The PDK used here is IHP SG13G2 with a modified .lib file: the timing, capacitance and power values were changed, while the .lef, .gds and wire RC files are unchanged. All results below are for the modified .lib, and differ from what the original PDK gives.

`src/rtl/hidden_cpu_pkg.sv`:
```
// Shared constants for the hidden CPU: instruction format, program-store depth,
// the NOP encoding and the fetch-unit FSM state encodings.
package hidden_cpu_pkg;

  localparam int INSTR_W = 6;
  localparam int DEPTH   = 16;

  localparam logic [5:0] NOP_INSTR = 6'b000000;

  localparam logic [1:0] ST_EMPTY = 2'd0;
  localparam logic [1:0] ST_LOAD  = 2'd1;
  localparam logic [1:0] ST_RUN   = 2'd2;

endpackage

```
`src/rtl/prog_mem.sv`:
```
// Program store: DEPTH x INSTR_W register file, synchronous write, combinational read.
// No reset on the array; no backpressure, a write is accepted every cycle wr_en is high.
module prog_mem #(
  parameter int DEPTH   = 16,
  parameter int INSTR_W = 6,
  parameter int AW      = 4
) (
  input  logic               clk,
  input  logic               wr_en,
  input  logic [AW-1:0]      wr_addr,
  input  logic [INSTR_W-1:0] wr_data,
  input  logic [AW-1:0]      rd_addr,
  output logic [INSTR_W-1:0] rd_data
);

  logic [INSTR_W-1:0] mem [DEPTH];

  always_ff @(posedge clk) begin
    if (wr_en) begin
      mem[wr_addr] <= wr_data;
    end
  end

  assign rd_data = mem[rd_addr];

endmodule

```
`src/rtl/instr_fetch.sv`:
```
// Instruction fetch unit: loads a program into prog_mem, then serves fetches with 1-cycle latency.
// Never stalls: every fetch_req gets exactly one response; writes beyond DEPTH are dropped and flagged.
module instr_fetch
  import hidden_cpu_pkg::*;
#(
  parameter int DEPTH   = hidden_cpu_pkg::DEPTH,
  parameter int INSTR_W = hidden_cpu_pkg::INSTR_W
) (
  input  logic               clk,
  input  logic               rst,
  input  logic               load_en,
  input  logic               load_valid,
  input  logic [INSTR_W-1:0] load_data,
  input  logic [7:0]         pc,
  input  logic               fetch_req,
  output logic [INSTR_W-1:0] instr,
  output logic               instr_valid,
  output logic [4:0]         prog_len,
  output logic               loading,
  output logic               overflow
);

  localparam int                 AW      = (DEPTH > 1) ? $clog2(DEPTH) : 1;
  localparam logic [4:0]         DEPTH_L = 5'(DEPTH);
  localparam logic [INSTR_W-1:0] NOP_W   = INSTR_W'(NOP_INSTR);

  logic [1:0]         state;
  logic [AW-1:0]      wr_ptr;
  logic               full;
  logic               wr_en;
  logic [INSTR_W-1:0] rd_data;
  logic [4:0]         pc_idx;
  logic               pc_hit;
  logic               unused_pc_hi;

  // Upper pc bits are deliberately ignored so the program wraps every 16 words.
  assign unused_pc_hi = ^pc[7:4];
  assign pc_idx       = {1'b0, pc[3:0]};
  assign pc_hit       = (state == ST_RUN) && (pc_idx < prog_len);

  assign full    = (prog_len == DEPTH_L);
  assign wr_en   = (state == ST_LOAD) && load_valid && !full;
  assign loading = (state == ST_LOAD);

  prog_mem #(
    .DEPTH   (DEPTH),
    .INSTR_W (INSTR_W),
    .AW      (AW)
  ) u_prog_mem (
    .clk     (clk),
    .wr_en   (wr_en),
    .wr_addr (wr_ptr),
    .wr_data (load_data),
    .rd_addr (pc[AW-1:0]),
    .rd_data (rd_data)
  );

  always_ff @(posedge clk) begin
    if (rst) begin
      state       <= ST_EMPTY;
      wr_ptr      <= '0;
      prog_len    <= '0;
      overflow    <= 1'b0;
      instr       <= NOP_W;
      instr_valid <= 1'b0;
    end else begin
      instr_valid <= fetch_req;
      if (fetch_req) begin
        instr <= pc_hit ? rd_data : NOP_W;
      end

      case (state)
        ST_LOAD: begin
          if (wr_en) begin
            wr_ptr   <= wr_ptr + AW'(1);
            prog_len <= prog_len + 5'd1;
          end else if (load_valid) begin
            overflow <= 1'b1;
          end
          // A write on the exit cycle still counts towards having a program.
          if (!load_en) begin
            state <= ((prog_len != 5'd0) || wr_en) ? ST_RUN : ST_EMPTY;
          end
        end
        default: begin
          if (load_en) begin
            state    <= ST_LOAD;
            wr_ptr   <= '0;
            prog_len <= '0;
            overflow <= 1'b0;
          end
        end
      endcase
    end
  end

endmodule

```
`config.mk`:
```
export PLATFORM = ihp-sg13g2
export DESIGN_NAME = instr_fetch
export DESIGN_NICKNAME = d
export VERILOG_FILES = /design/src/rtl/hidden_cpu_pkg.sv /design/src/rtl/prog_mem.sv /design/src/rtl/instr_fetch.sv
export SDC_FILE = /design/constraint.sdc
export NUM_CORES = 1
export LEC_CHECK = 0
export ABC_AREA = 1
export BUFFER_PORTS_ARGS = -buffer_cell sg13g2_buf_2
export CORE_MARGIN = 20
export CORE_UTILIZATION = 45
export CTS_CLUSTER_DIAMETER = 200
export CTS_CLUSTER_SIZE = 6
export DETAILED_ROUTE_END_ITERATION = 16
export LIB_FILES = /design/modified/sg13g2_stdcell_typ_1p20V_25C.lib
export PLACE_DENSITY = 0.66
export SYNTH_ARGS = -nofsm -noshare
export SYNTH_HDL_FRONTEND = slang
export SYNTH_HIERARCHICAL = 1
export SYNTH_SLANG_ARGS = --single-unit
```
`constraint.sdc`:
```
create_clock -name clk -period 1.93 [get_ports clk]
set_input_delay 0.0965 -clock clk [delete_from_list [all_inputs] [get_ports clk]]
set_output_delay 0.0965 -clock clk [all_outputs]
set_load 0.03 [all_outputs]
```
`ihp-sg13g2_excerpts/config.mk`:
```
# Some lines of ihp-sg13g2/config.mk
# A value set with ?= is a default, which the design's own settings replace.
export DONT_USE_CELLS += \
sg13g2_lgcp_1 \
sg13g2_sighold \
sg13g2_slgcp_1 \
sg13g2_dfrbp_2
export IO_PLACER_V ?= Metal2
export IO_PLACER_H ?= Metal3
export CORE_MARGIN ?= 17.5
export PLACE_DENSITY ?= 0.65
export MIN_ROUTING_LAYER    ?= Metal2
export MAX_ROUTING_LAYER    ?= Metal5
```
`ihp-sg13g2_excerpts/tech.lef`:
```
# Some lines of ihp-sg13g2/lef/sg13g2_tech.lef
LAYER Metal2
  TYPE ROUTING ;
  DIRECTION VERTICAL ;
  PITCH 0.48 ;
  WIDTH 0.20 ;
END Metal2
LAYER Metal3
  TYPE ROUTING ;
  DIRECTION HORIZONTAL ;
  PITCH 0.42 ;
  WIDTH 0.20 ;
END Metal3
LAYER Metal4
  TYPE ROUTING ;
  DIRECTION VERTICAL ;
  PITCH 0.48 ;
  WIDTH 0.20 ;
END Metal4
LAYER Metal5
  TYPE ROUTING ;
  DIRECTION HORIZONTAL ;
  PITCH 0.42 ;
  WIDTH 0.20 ;
END Metal5
# Some lines of ihp-sg13g2/lef/sg13g2_stdcell.lef
SITE CoreSite
  CLASS CORE ;
  SIZE 0.48 BY 3.78 ;
END CoreSite
```
`ihp-sg13g2_excerpts/setRC.tcl`:
```
# Some lines of ihp-sg13g2/setRC.tcl
# kohm/um and pF/um, for estimates until the routed wires are extracted.
set_layer_rc -layer Metal2 -resistance 2.53519E-03 -capacitance 1.69121E-04
set_layer_rc -layer Metal3 -resistance 1.54329E-03 -capacitance 1.82832E-04
set_layer_rc -layer Metal4 -resistance 6.31424E-04 -capacitance 1.66454E-04
set_layer_rc -layer Metal5 -resistance 6.84051E-04 -capacitance 8.57431E-05
set_wire_rc -signal -resistance 2.07259E-03 -capacitance 1.73072E-04
set_wire_rc -clock -resistance 2.48603E-03 -capacitance 1.44812E-04
```
`ihp-sg13g2_excerpts/modified/cells.lib`:
```
/* modified .lib: these are not the original PDK's values */
/* Excerpt of the modified library that the flow read. It holds, for a selection of cell families,
   the type with the most total area after synthesis. Some cells of the worst setup path after
   layout are included. Some of that path's arcs have their delay table, with only the index points
   near the path's slews and loads. Where several tables fit an arc's edges, the slowest sets its
   delay; tables that set no delay on this path are left out. The other tables are samples, cut to
   their first index points. Everything else is left out. */
/* /design/modified/sg13g2_stdcell_typ_1p20V_25C.lib (modified) */
library (sg13g2_stdcell_typ_1p20V_25C) {
  delay_model : table_lookup;
  capacitive_load_unit (1,pf);
  leakage_power_unit : "1pW";
  time_unit : "1ns";
  voltage_unit : "1V";
  nom_voltage : 1.2;
  power_lut_template (POWER_7x7ds1) {
    variable_1 : input_transition_time;
    variable_2 : total_output_net_capacitance;
  }
  lu_table_template (TIMING_DELAY_7x7ds1) {
    variable_1 : input_net_transition;
    variable_2 : total_output_net_capacitance;
  }
  power_lut_template (passive_POWER_7x1ds1) {
    variable_1 : input_transition_time;
  }
  cell (sg13g2_a21oi_1) {
    area : 9.072;
    cell_leakage_power : 170.571;
    pin (Y) {
      direction : "output";
      function : "!((A1*A2)+B1)";
      max_capacitance : 0.3;
      internal_power () {
        related_pin : "B1";
        rise_power (POWER_7x7ds1) {
          index_1 ("0.0186, 0.0966, 0.174");
          index_2 ("0.001, 0.0234");
          values ( \
            "0.00229297, 0.00275047", \
            "0.00223219, 0.00249601", \
            "0.00238965, 0.00241774" \
          );
        }
      }
    }
    pin (A1) {
      direction : "input";
      capacitance : 0.00259197;
    }
    pin (A2) {
      direction : "input";
      capacitance : 0.00262256;
    }
    pin (B1) {
      direction : "input";
      capacitance : 0.00247533;
    }
  }
  cell (sg13g2_a21oi_2) {
    area : 14.5152;
    pin (Y) {
      direction : "output";
      function : "!((A1*A2)+B1)";
      max_capacitance : 0.6;
      timing () {
        related_pin : "B1";
        timing_sense : negative_unate;
        timing_type : combinational;
        when : "(A1 * !A2)";
        cell_rise (TIMING_DELAY_7x7ds1) {
          index_1 ("0.0186, 0.0966, 0.174");
          index_2 ("0.001, 0.0468");
          values ( \
            "0.0249235, 0.109863", \
            "0.0409537, 0.131709", \
            "0.0503247, 0.152728" \
          );
        }
      }
    }
    pin (A1) {
      direction : "input";
      capacitance : 0.00499921;
    }
    pin (A2) {
      direction : "input";
      capacitance : 0.00522904;
    }
    pin (B1) {
      direction : "input";
      capacitance : 0.00485049;
    }
  }
  cell (sg13g2_and2_1) {
    area : 9.072;
    cell_leakage_power : 233.937;
    pin (X) {
      direction : "output";
      function : "(A*B)";
      max_capacitance : 0.3;
      timing () {
        related_pin : "A";
        timing_sense : positive_unate;
        timing_type : combinational;
        cell_rise (TIMING_DELAY_7x7ds1) {
          index_1 ("0.0186, 0.0966, 0.174");
          index_2 ("0.001, 0.0234");
          values ( \
            "0.0437563, 0.0891541", \
            "0.0650016, 0.111042", \
            "0.0789433, 0.125529" \
          );
        }
      }
    }
    pin (A) {
      direction : "input";
      capacitance : 0.00249171;
    }
    pin (B) {
      direction : "input";
      capacitance : 0.0024854;
    }
  }
  cell (sg13g2_buf_1) {
    area : 7.2576;
    pin (X) {
      direction : "output";
      function : "A";
      max_capacitance : 0.3;
      timing () {
        related_pin : "A";
        timing_sense : positive_unate;
        timing_type : combinational;
        cell_rise (TIMING_DELAY_7x7ds1) {
          index_1 ("0.0966, 0.174");
          index_2 ("0.039, 0.0648");
          values ( \
            "0.156229, 0.214399", \
            "0.173618, 0.231886" \
          );
        }
      }
    }
    pin (A) {
      direction : "input";
      capacitance : 0.00190125;
    }
  }
  cell (sg13g2_buf_8) {
    area : 23.5872;
    cell_leakage_power : 658.056;
    pin (X) {
      direction : "output";
      function : "A";
      max_capacitance : 2.4;
    }
    pin (A) {
      direction : "input";
      capacitance : 0.00719526;
    }
  }
  cell (sg13g2_dfrbpq_1) {
    area : 48.9888;
    cell_leakage_power : 490.095;
    pin (Q) {
      direction : "output";
      function : "IQ";
      max_capacitance : 0.3;
      timing () {
        related_pin : "CLK";
        timing_sense : non_unate;
        timing_type : rising_edge;
        cell_fall (TIMING_DELAY_7x7ds1) {
          index_1 ("0.0186, 0.0966, 0.174");
          index_2 ("0.001, 0.0234");
          values ( \
            "0.135771, 0.184024", \
            "0.168867, 0.217231", \
            "0.191116, 0.239454" \
          );
        }
      }
    }
    pin (CLK) {
      direction : "input";
      capacitance : 0.00290816;
      internal_power () {
        rise_power (passive_POWER_7x1ds1) {
          index_1 ("0.0186, 0.0966, 0.174");
          values ( \
            "0.0159074, 0.0153511, 0.0153891" \
          );
        }
      }
    }
    pin (D) {
      direction : "input";
      capacitance : 0.0014906;
    }
    pin (RESET_B) {
      direction : "input";
      capacitance : 0.00534099;
    }
    ff (IQ,IQN) {
      clear : "RESET_B'";
      clocked_on : "CLK";
      next_state : "D";
    }
  }
  cell (sg13g2_inv_1) {
    area : 5.4432;
    cell_leakage_power : 83.7943;
    pin (Y) {
      direction : "output";
      function : "!(A)";
      max_capacitance : 0.3;
    }
    pin (A) {
      direction : "input";
      capacitance : 0.00223661;
    }
  }
  cell (sg13g2_inv_4) {
    area : 10.8864;
    pin (Y) {
      direction : "output";
      function : "!(A)";
      max_capacitance : 1.2;
      timing () {
        related_pin : "A";
        timing_sense : negative_unate;
        timing_type : combinational;
        cell_rise (TIMING_DELAY_7x7ds1) {
          index_1 ("0.0186, 0.0966");
          index_2 ("0.001, 0.0936");
          values ( \
            "0.0172113, 0.0869419", \
            "0.031998, 0.130629" \
          );
        }
      }
    }
    pin (A) {
      direction : "input";
      capacitance : 0.00875246;
    }
  }
  cell (sg13g2_nand2_1) {
    area : 7.2576;
    cell_leakage_power : 130.805;
    pin (Y) {
      direction : "output";
      function : "!(A*B)";
      max_capacitance : 0.3;
      timing () {
        related_pin : "B";
        timing_sense : negative_unate;
        timing_type : combinational;
        cell_fall (TIMING_DELAY_7x7ds1) {
          index_1 ("0.0186, 0.0966");
          index_2 ("0.001, 0.0234");
          values ( \
            "0.0280487, 0.10254", \
            "0.0477555, 0.132048" \
          );
        }
      }
    }
    pin (A) {
      direction : "input";
      capacitance : 0.00303023;
    }
    pin (B) {
      direction : "input";
      capacitance : 0.00312703;
    }
  }
  cell (sg13g2_nor2_1) {
    area : 7.2576;
    cell_leakage_power : 81.265;
    pin (Y) {
      direction : "output";
      function : "!(A+B)";
      max_capacitance : 0.3;
      internal_power () {
        related_pin : "B";
        rise_power (POWER_7x7ds1) {
          index_1 ("0.0186, 0.0966, 0.174");
          index_2 ("0.001, 0.0234");
          values ( \
            "0.00315613, 0.00374646", \
            "0.00303827, 0.00338857", \
            "0.00325599, 0.00335732" \
          );
        }
      }
    }
    pin (A) {
      direction : "input";
      capacitance : 0.00252376;
    }
    pin (B) {
      direction : "input";
      capacitance : 0.00242282;
    }
  }
  cell (sg13g2_nor2_2) {
    area : 10.8864;
    pin (Y) {
      direction : "output";
      function : "!(A+B)";
      max_capacitance : 0.3;
      timing () {
        related_pin : "B";
        timing_sense : negative_unate;
        timing_type : combinational;
        cell_fall (TIMING_DELAY_7x7ds1) {
          index_1 ("0.0966, 0.174");
          index_2 ("0.001, 0.0234");
          values ( \
            "0.0297476, 0.0670283", \
            "0.037408, 0.0869053" \
          );
        }
      }
    }
    pin (A) {
      direction : "input";
      capacitance : 0.00481676;
    }
    pin (B) {
      direction : "input";
      capacitance : 0.00465159;
    }
  }
  cell (sg13g2_o21ai_1) {
    area : 9.072;
    cell_leakage_power : 224.153;
    pin (Y) {
      direction : "output";
      function : "!((A1+A2)*B1)";
      max_capacitance : 0.3;
      timing () {
        related_pin : "A1";
        timing_sense : negative_unate;
        timing_type : combinational;
        cell_rise (TIMING_DELAY_7x7ds1) {
          index_1 ("0.0186, 0.0966, 0.174");
          index_2 ("0.001, 0.0234, 0.039");
          values ( \
            "0.05481, 0.183374, 0.271407", \
            "0.0781856, 0.209946, 0.298211", \
            "0.0933849, 0.232687, 0.321275" \
          );
        }
      }
    }
    pin (A1) {
      direction : "input";
      capacitance : 0.00300068;
    }
    pin (A2) {
      direction : "input";
      capacitance : 0.00297313;
    }
    pin (B1) {
      direction : "input";
      capacitance : 0.00285657;
    }
  }
  cell (sg13g2_tiehi) {
    area : 7.2576;
    cell_leakage_power : 92.9058;
    pin (L_HI) {
      direction : "output";
      function : "1";
    }
  }
}
```
(results with the modified .lib)
======== Cells and area after synthesis, for the excerpt's cell types ========
cells by type
  cell                           number  total area (um^2)
  dfrbpq_1                       115     5633.7
  a21oi_1                        152     1378.9
  nor2_1                         118     856.4
  nand2_1                        85      616.9
  inv_1                          79      430.0
  buf_8                          17      401.0
  o21ai_1                        41      372.0
  a21oi_2                        22      319.3
  nor2_2                         12      130.6
  buf_1                          11      79.8
  and2_1                         4       36.3
  inv_4                          3       32.7
  tiehi                          2       14.5
  types not in the excerpt (12)  67      696.7
  all cells                      728     10998.8

======== Cell delays on the worst setup path of the routed design ========
Extracted parasitics: loads include the wires, and delays are computed at the effective capacitance, not at the whole load.
launch
  kind .................................... flip-flop to flip-flop
  clock arrival at the launching flip-flop .. 0.2720 ns
arc by arc
  cell      arc       edges         input wire delay (ns)  slew at the input (ns)  fanout  output load (pF)  cell delay (ns)  arrival at the output (ns)
  dfrbpq_1  CLK to Q  rise to fall  0.0000                 0.0192                  3       0.0153            0.1669           0.4389
  inv_4     A to Y    fall to rise  0.0000                 0.0485                  2       0.0098            0.0305           0.4694
  nand2_2   A to Y    rise to fall  0.0001                 0.0232                  6       0.0310            0.0763           0.5458
  nor2_2    B to Y    fall to rise  0.0006                 0.0836                  3       0.0151            0.0754           0.6217
  nand2_1   B to Y    rise to fall  0.0002                 0.0661                  2       0.0082            0.0657           0.6876
  inv_1     A to Y    fall to rise  0.0001                 0.0482                  5       0.0249            0.1083           0.7960
  nand3_1   C to Y    rise to fall  0.0003                 0.1114                  4       0.0298            0.2136           1.0099
  nor2_2    B to Y    fall to rise  0.0004                 0.2089                  6       0.0294            0.1476           1.1578
  buf_1     A to X    rise to rise  0.0004                 0.1247                  7       0.0443            0.1739           1.3321
  nor2_2    B to Y    rise to fall  0.0010                 0.1503                  1       0.0056            0.0443           1.3774
  a21oi_2   B1 to Y   fall to rise  0.0000                 0.0296                  1       0.0031            0.0312           1.4087
end of the path
  data arrival time ....................... 1.4087 ns
  required time ........................... 2.0884 ns
  setup slack ............................. 0.6796 ns

(results with the modified .lib)
==> flow_summary.toml <==
[run_status]
status = "finished with violations"
violations = "max-fanout violations"

[clock_tree]
cts_tree = "built"
clk_latency_ns = 0.28
clockBufferDepth = 3
root_buffer = "buf_8"
cts-buffers-inserted = 49
h-tree-depth = 5
cts_sinks = 115
clk_pin_slew_ns = 0.02
post-cts-setup-buffers = 0

[logic_synthesis]
yosys_register_bits = 115
ys_warn_count = 4
synth_area_leaders = "dfrbpq_1, a21oi_1, nor2_1, nand2_1, inv_1"
synth.most_common_cell = "a21oi_1"
synthTopCellsByCount = "a21oi_1, nor2_1, dfrbpq_1"
ys.flop_type = "dfrbpq_1"
synth_cells = 728
yosysUniqueCellTypes = 25
synth_top_cell_area_share = 0.512
postSynthAreaPerCell_um2 = 15.1
syn_area_mm2 = 0.0110
yosysTopAreaCell = "dfrbpq_1"
ys_seq_area_frac = 0.512

[floorplan]
pin_count = 33
rows = 40
dieArea_mm2 = 0.0385
taps = 0
start_util = 0.466
die_h_um = 196
core_mm2 = 0.0236
die_w_um = 196

[setup_path]
critPathMaxFanout = 7
critical-path-slowest-cell = "nand3_1"
worst_setup_path_start_kind = "flip-flop"
critical_path_arrival_ns = 1.41
path_cells = "inv_4, nand2_2, nor2_2, nand2_1, inv_1, nand3_1, nor2_2, buf_1, nor2_2, a21oi_2"
path_common_cell = "nor2_2"
slowest_delay_ns = 0.21
cp.required_ns = 2.09
endpoint_kind = "flip-flop"
criticalPathCategory = "reg2reg"

[cells_and_area]
fin_util = 0.576
final_area_mm2 = 0.0136
synthToLayoutAreaGrowth_pct = 23.5
drive_above_1_share = 0.157
nFillCells = 1303
final-seq-area_mm2 = 0.00563
fin_nets = 952
multi_input_area_mm2 = 0.00417
antenna_cells = 0

[routing]
first_pass_iters = 4
wl_metal4_um = 574
metal2Wirelength_um = 11200
drtIter0Drc = 219
vias = 5100
vias_per_cell = 5.40
drt.antenna.violating_nets = 0
metal3_length_um = 9230
wl_um = 21000
wl_per_cell_um = 22.2
route.detailed.drc = 0

[pwr]
p_leak_nw = 1040
pwr_density_cell_mw_per_mm2 = 620
peakVddDrop_mv = 21.3

[timing]
whs_ns = 0.0227
slew_headroom = 0.886
setup_viol = 0
drv_fanout = 1
period_share = 0.648
hold_viol_final = 0
skew_ns = 0.0127
min_period_ns = 1.25
tightest_slew_ns = 0.287
fmax_mhz = 800
fin_tns_setup_ns = 0
drv_slew = 0
rsz0062_at_grt = "false"
fin_ws_ns = 0.680

[global_routing]
overflow = 0
grt_first_pass_wirelength_um = 33400
gr-usage-all-layers = 0.0751
grt_pass1_vias = 5179
grt_start_max_net_pins = 17
antenna_found_initial = 0

[placed_design]
io_buffer_count = 28
placed_area_mm2 = 0.0118
pre_cts_slack_ns = 0.704
dp_hpwl_um = 15400
place.gp.congestion = 0.453

[hold_path]
hold_path_class = "in2reg"

[flow_run]
maxCapViolCount = 0
[stage by stage]
| stage | instances | total power, W |
|---|---|---|
| floorplan | 841 | 0.00501 |
| global placement | 875 | 0.00509 |
| detailed placement | 875 | 0.00510 |
| CTS | 944 | 0.00845 |
| global route | 944 | 0.00863 |
| finish | 944 | 0.00842 |
[final cells by class]
type | count | area share
Sequential cell | 115 | 0.415
Multi-Input combinational cell | 479 | 0.307
Clock buffer | 62 | 0.125
Tie cell | 115 | 0.0615
Timing Repair Buffer | 85 | 0.0538
Inverter | 88 | 0.0381
[power by group]
group / internal [W] / switching, W
sequential: 0.00474 / 0.0000314
clock: 0.00242 / 0.000920
combinational: 0.000112 / 0.000202
total: 0.00727 / 0.00115
[per-layer routing]
layer,GRT usage,vias to the layer above,share of wire
Metal5,0,-,0
Metal4,0,0,0.027
Metal3,0.122,66,0.44
Metal2,0.185,2305,0.53
Metal1,-,2729,-
[cell families (layout without fill, tap and decap cells)]
logic type,Yosys count,after routing,synth area share
compound gates,219,219,0.193
other cells,2,115,0.00132
flops,115,115,0.512
simple gates,260,260,0.187
buf+inv,132,235,0.107
[critical path, delay by kind of cell, from the launching register on]
kind                   cells  cell delay (ns)
flip-flops                 1             0.17
AO/OA/AOI/OAI              1             0.03
buffers and inverters      3             0.31
AND/OR/NAND/NOR            6             0.63
[path summary, 6_finish.rpt]
path	start	endpoint	slack (ns)	depth (start not counted)
worst max-delay path	state[1]	u_prog_mem/mem[0][3]	0.68	10
worst min-delay path	fetch_req	instr_valid	0.02	3
worst max register to register	state[1]	u_prog_mem/mem[0][3]	0.68	10
worst min register to register	u_prog_mem/mem[6][5]	u_prog_mem/mem[6][5]	0.24	2
[layout by cell type, fill, tap and decap left out, drive strengths merged]
master,netlist,final
nor3,5,5
nand3,9,9
a21o,2,2
nand2,93,93
dlygate4sd3,0,7
a22oi,2,2
buf,44,140
and2,4,4
nor2,130,130
a21oi,174,174
nor2b,17,17
inv,88,88
o21ai,41,41
dfrbpq,115,115
nand2b,2,2
tiehi,2,115
[registers in the layout, indices dropped and copies added (netlist names)]
register        count
instr               6
instr_valid         1
overflow            1
prog_len            5
state               2
u_prog_mem/mem     96
wr_ptr              4
[what timing repair did]
| item | CTS | global route |
|---|---|---|
| endpoints found under the hold margin | 20 | 0 |
| gates resized for setup | 0 | 0 |
| endpoints found under the setup margin | 0 | 0 |
| hold buffers | 7 | 0 |
(Power assumes the default switching activity.)
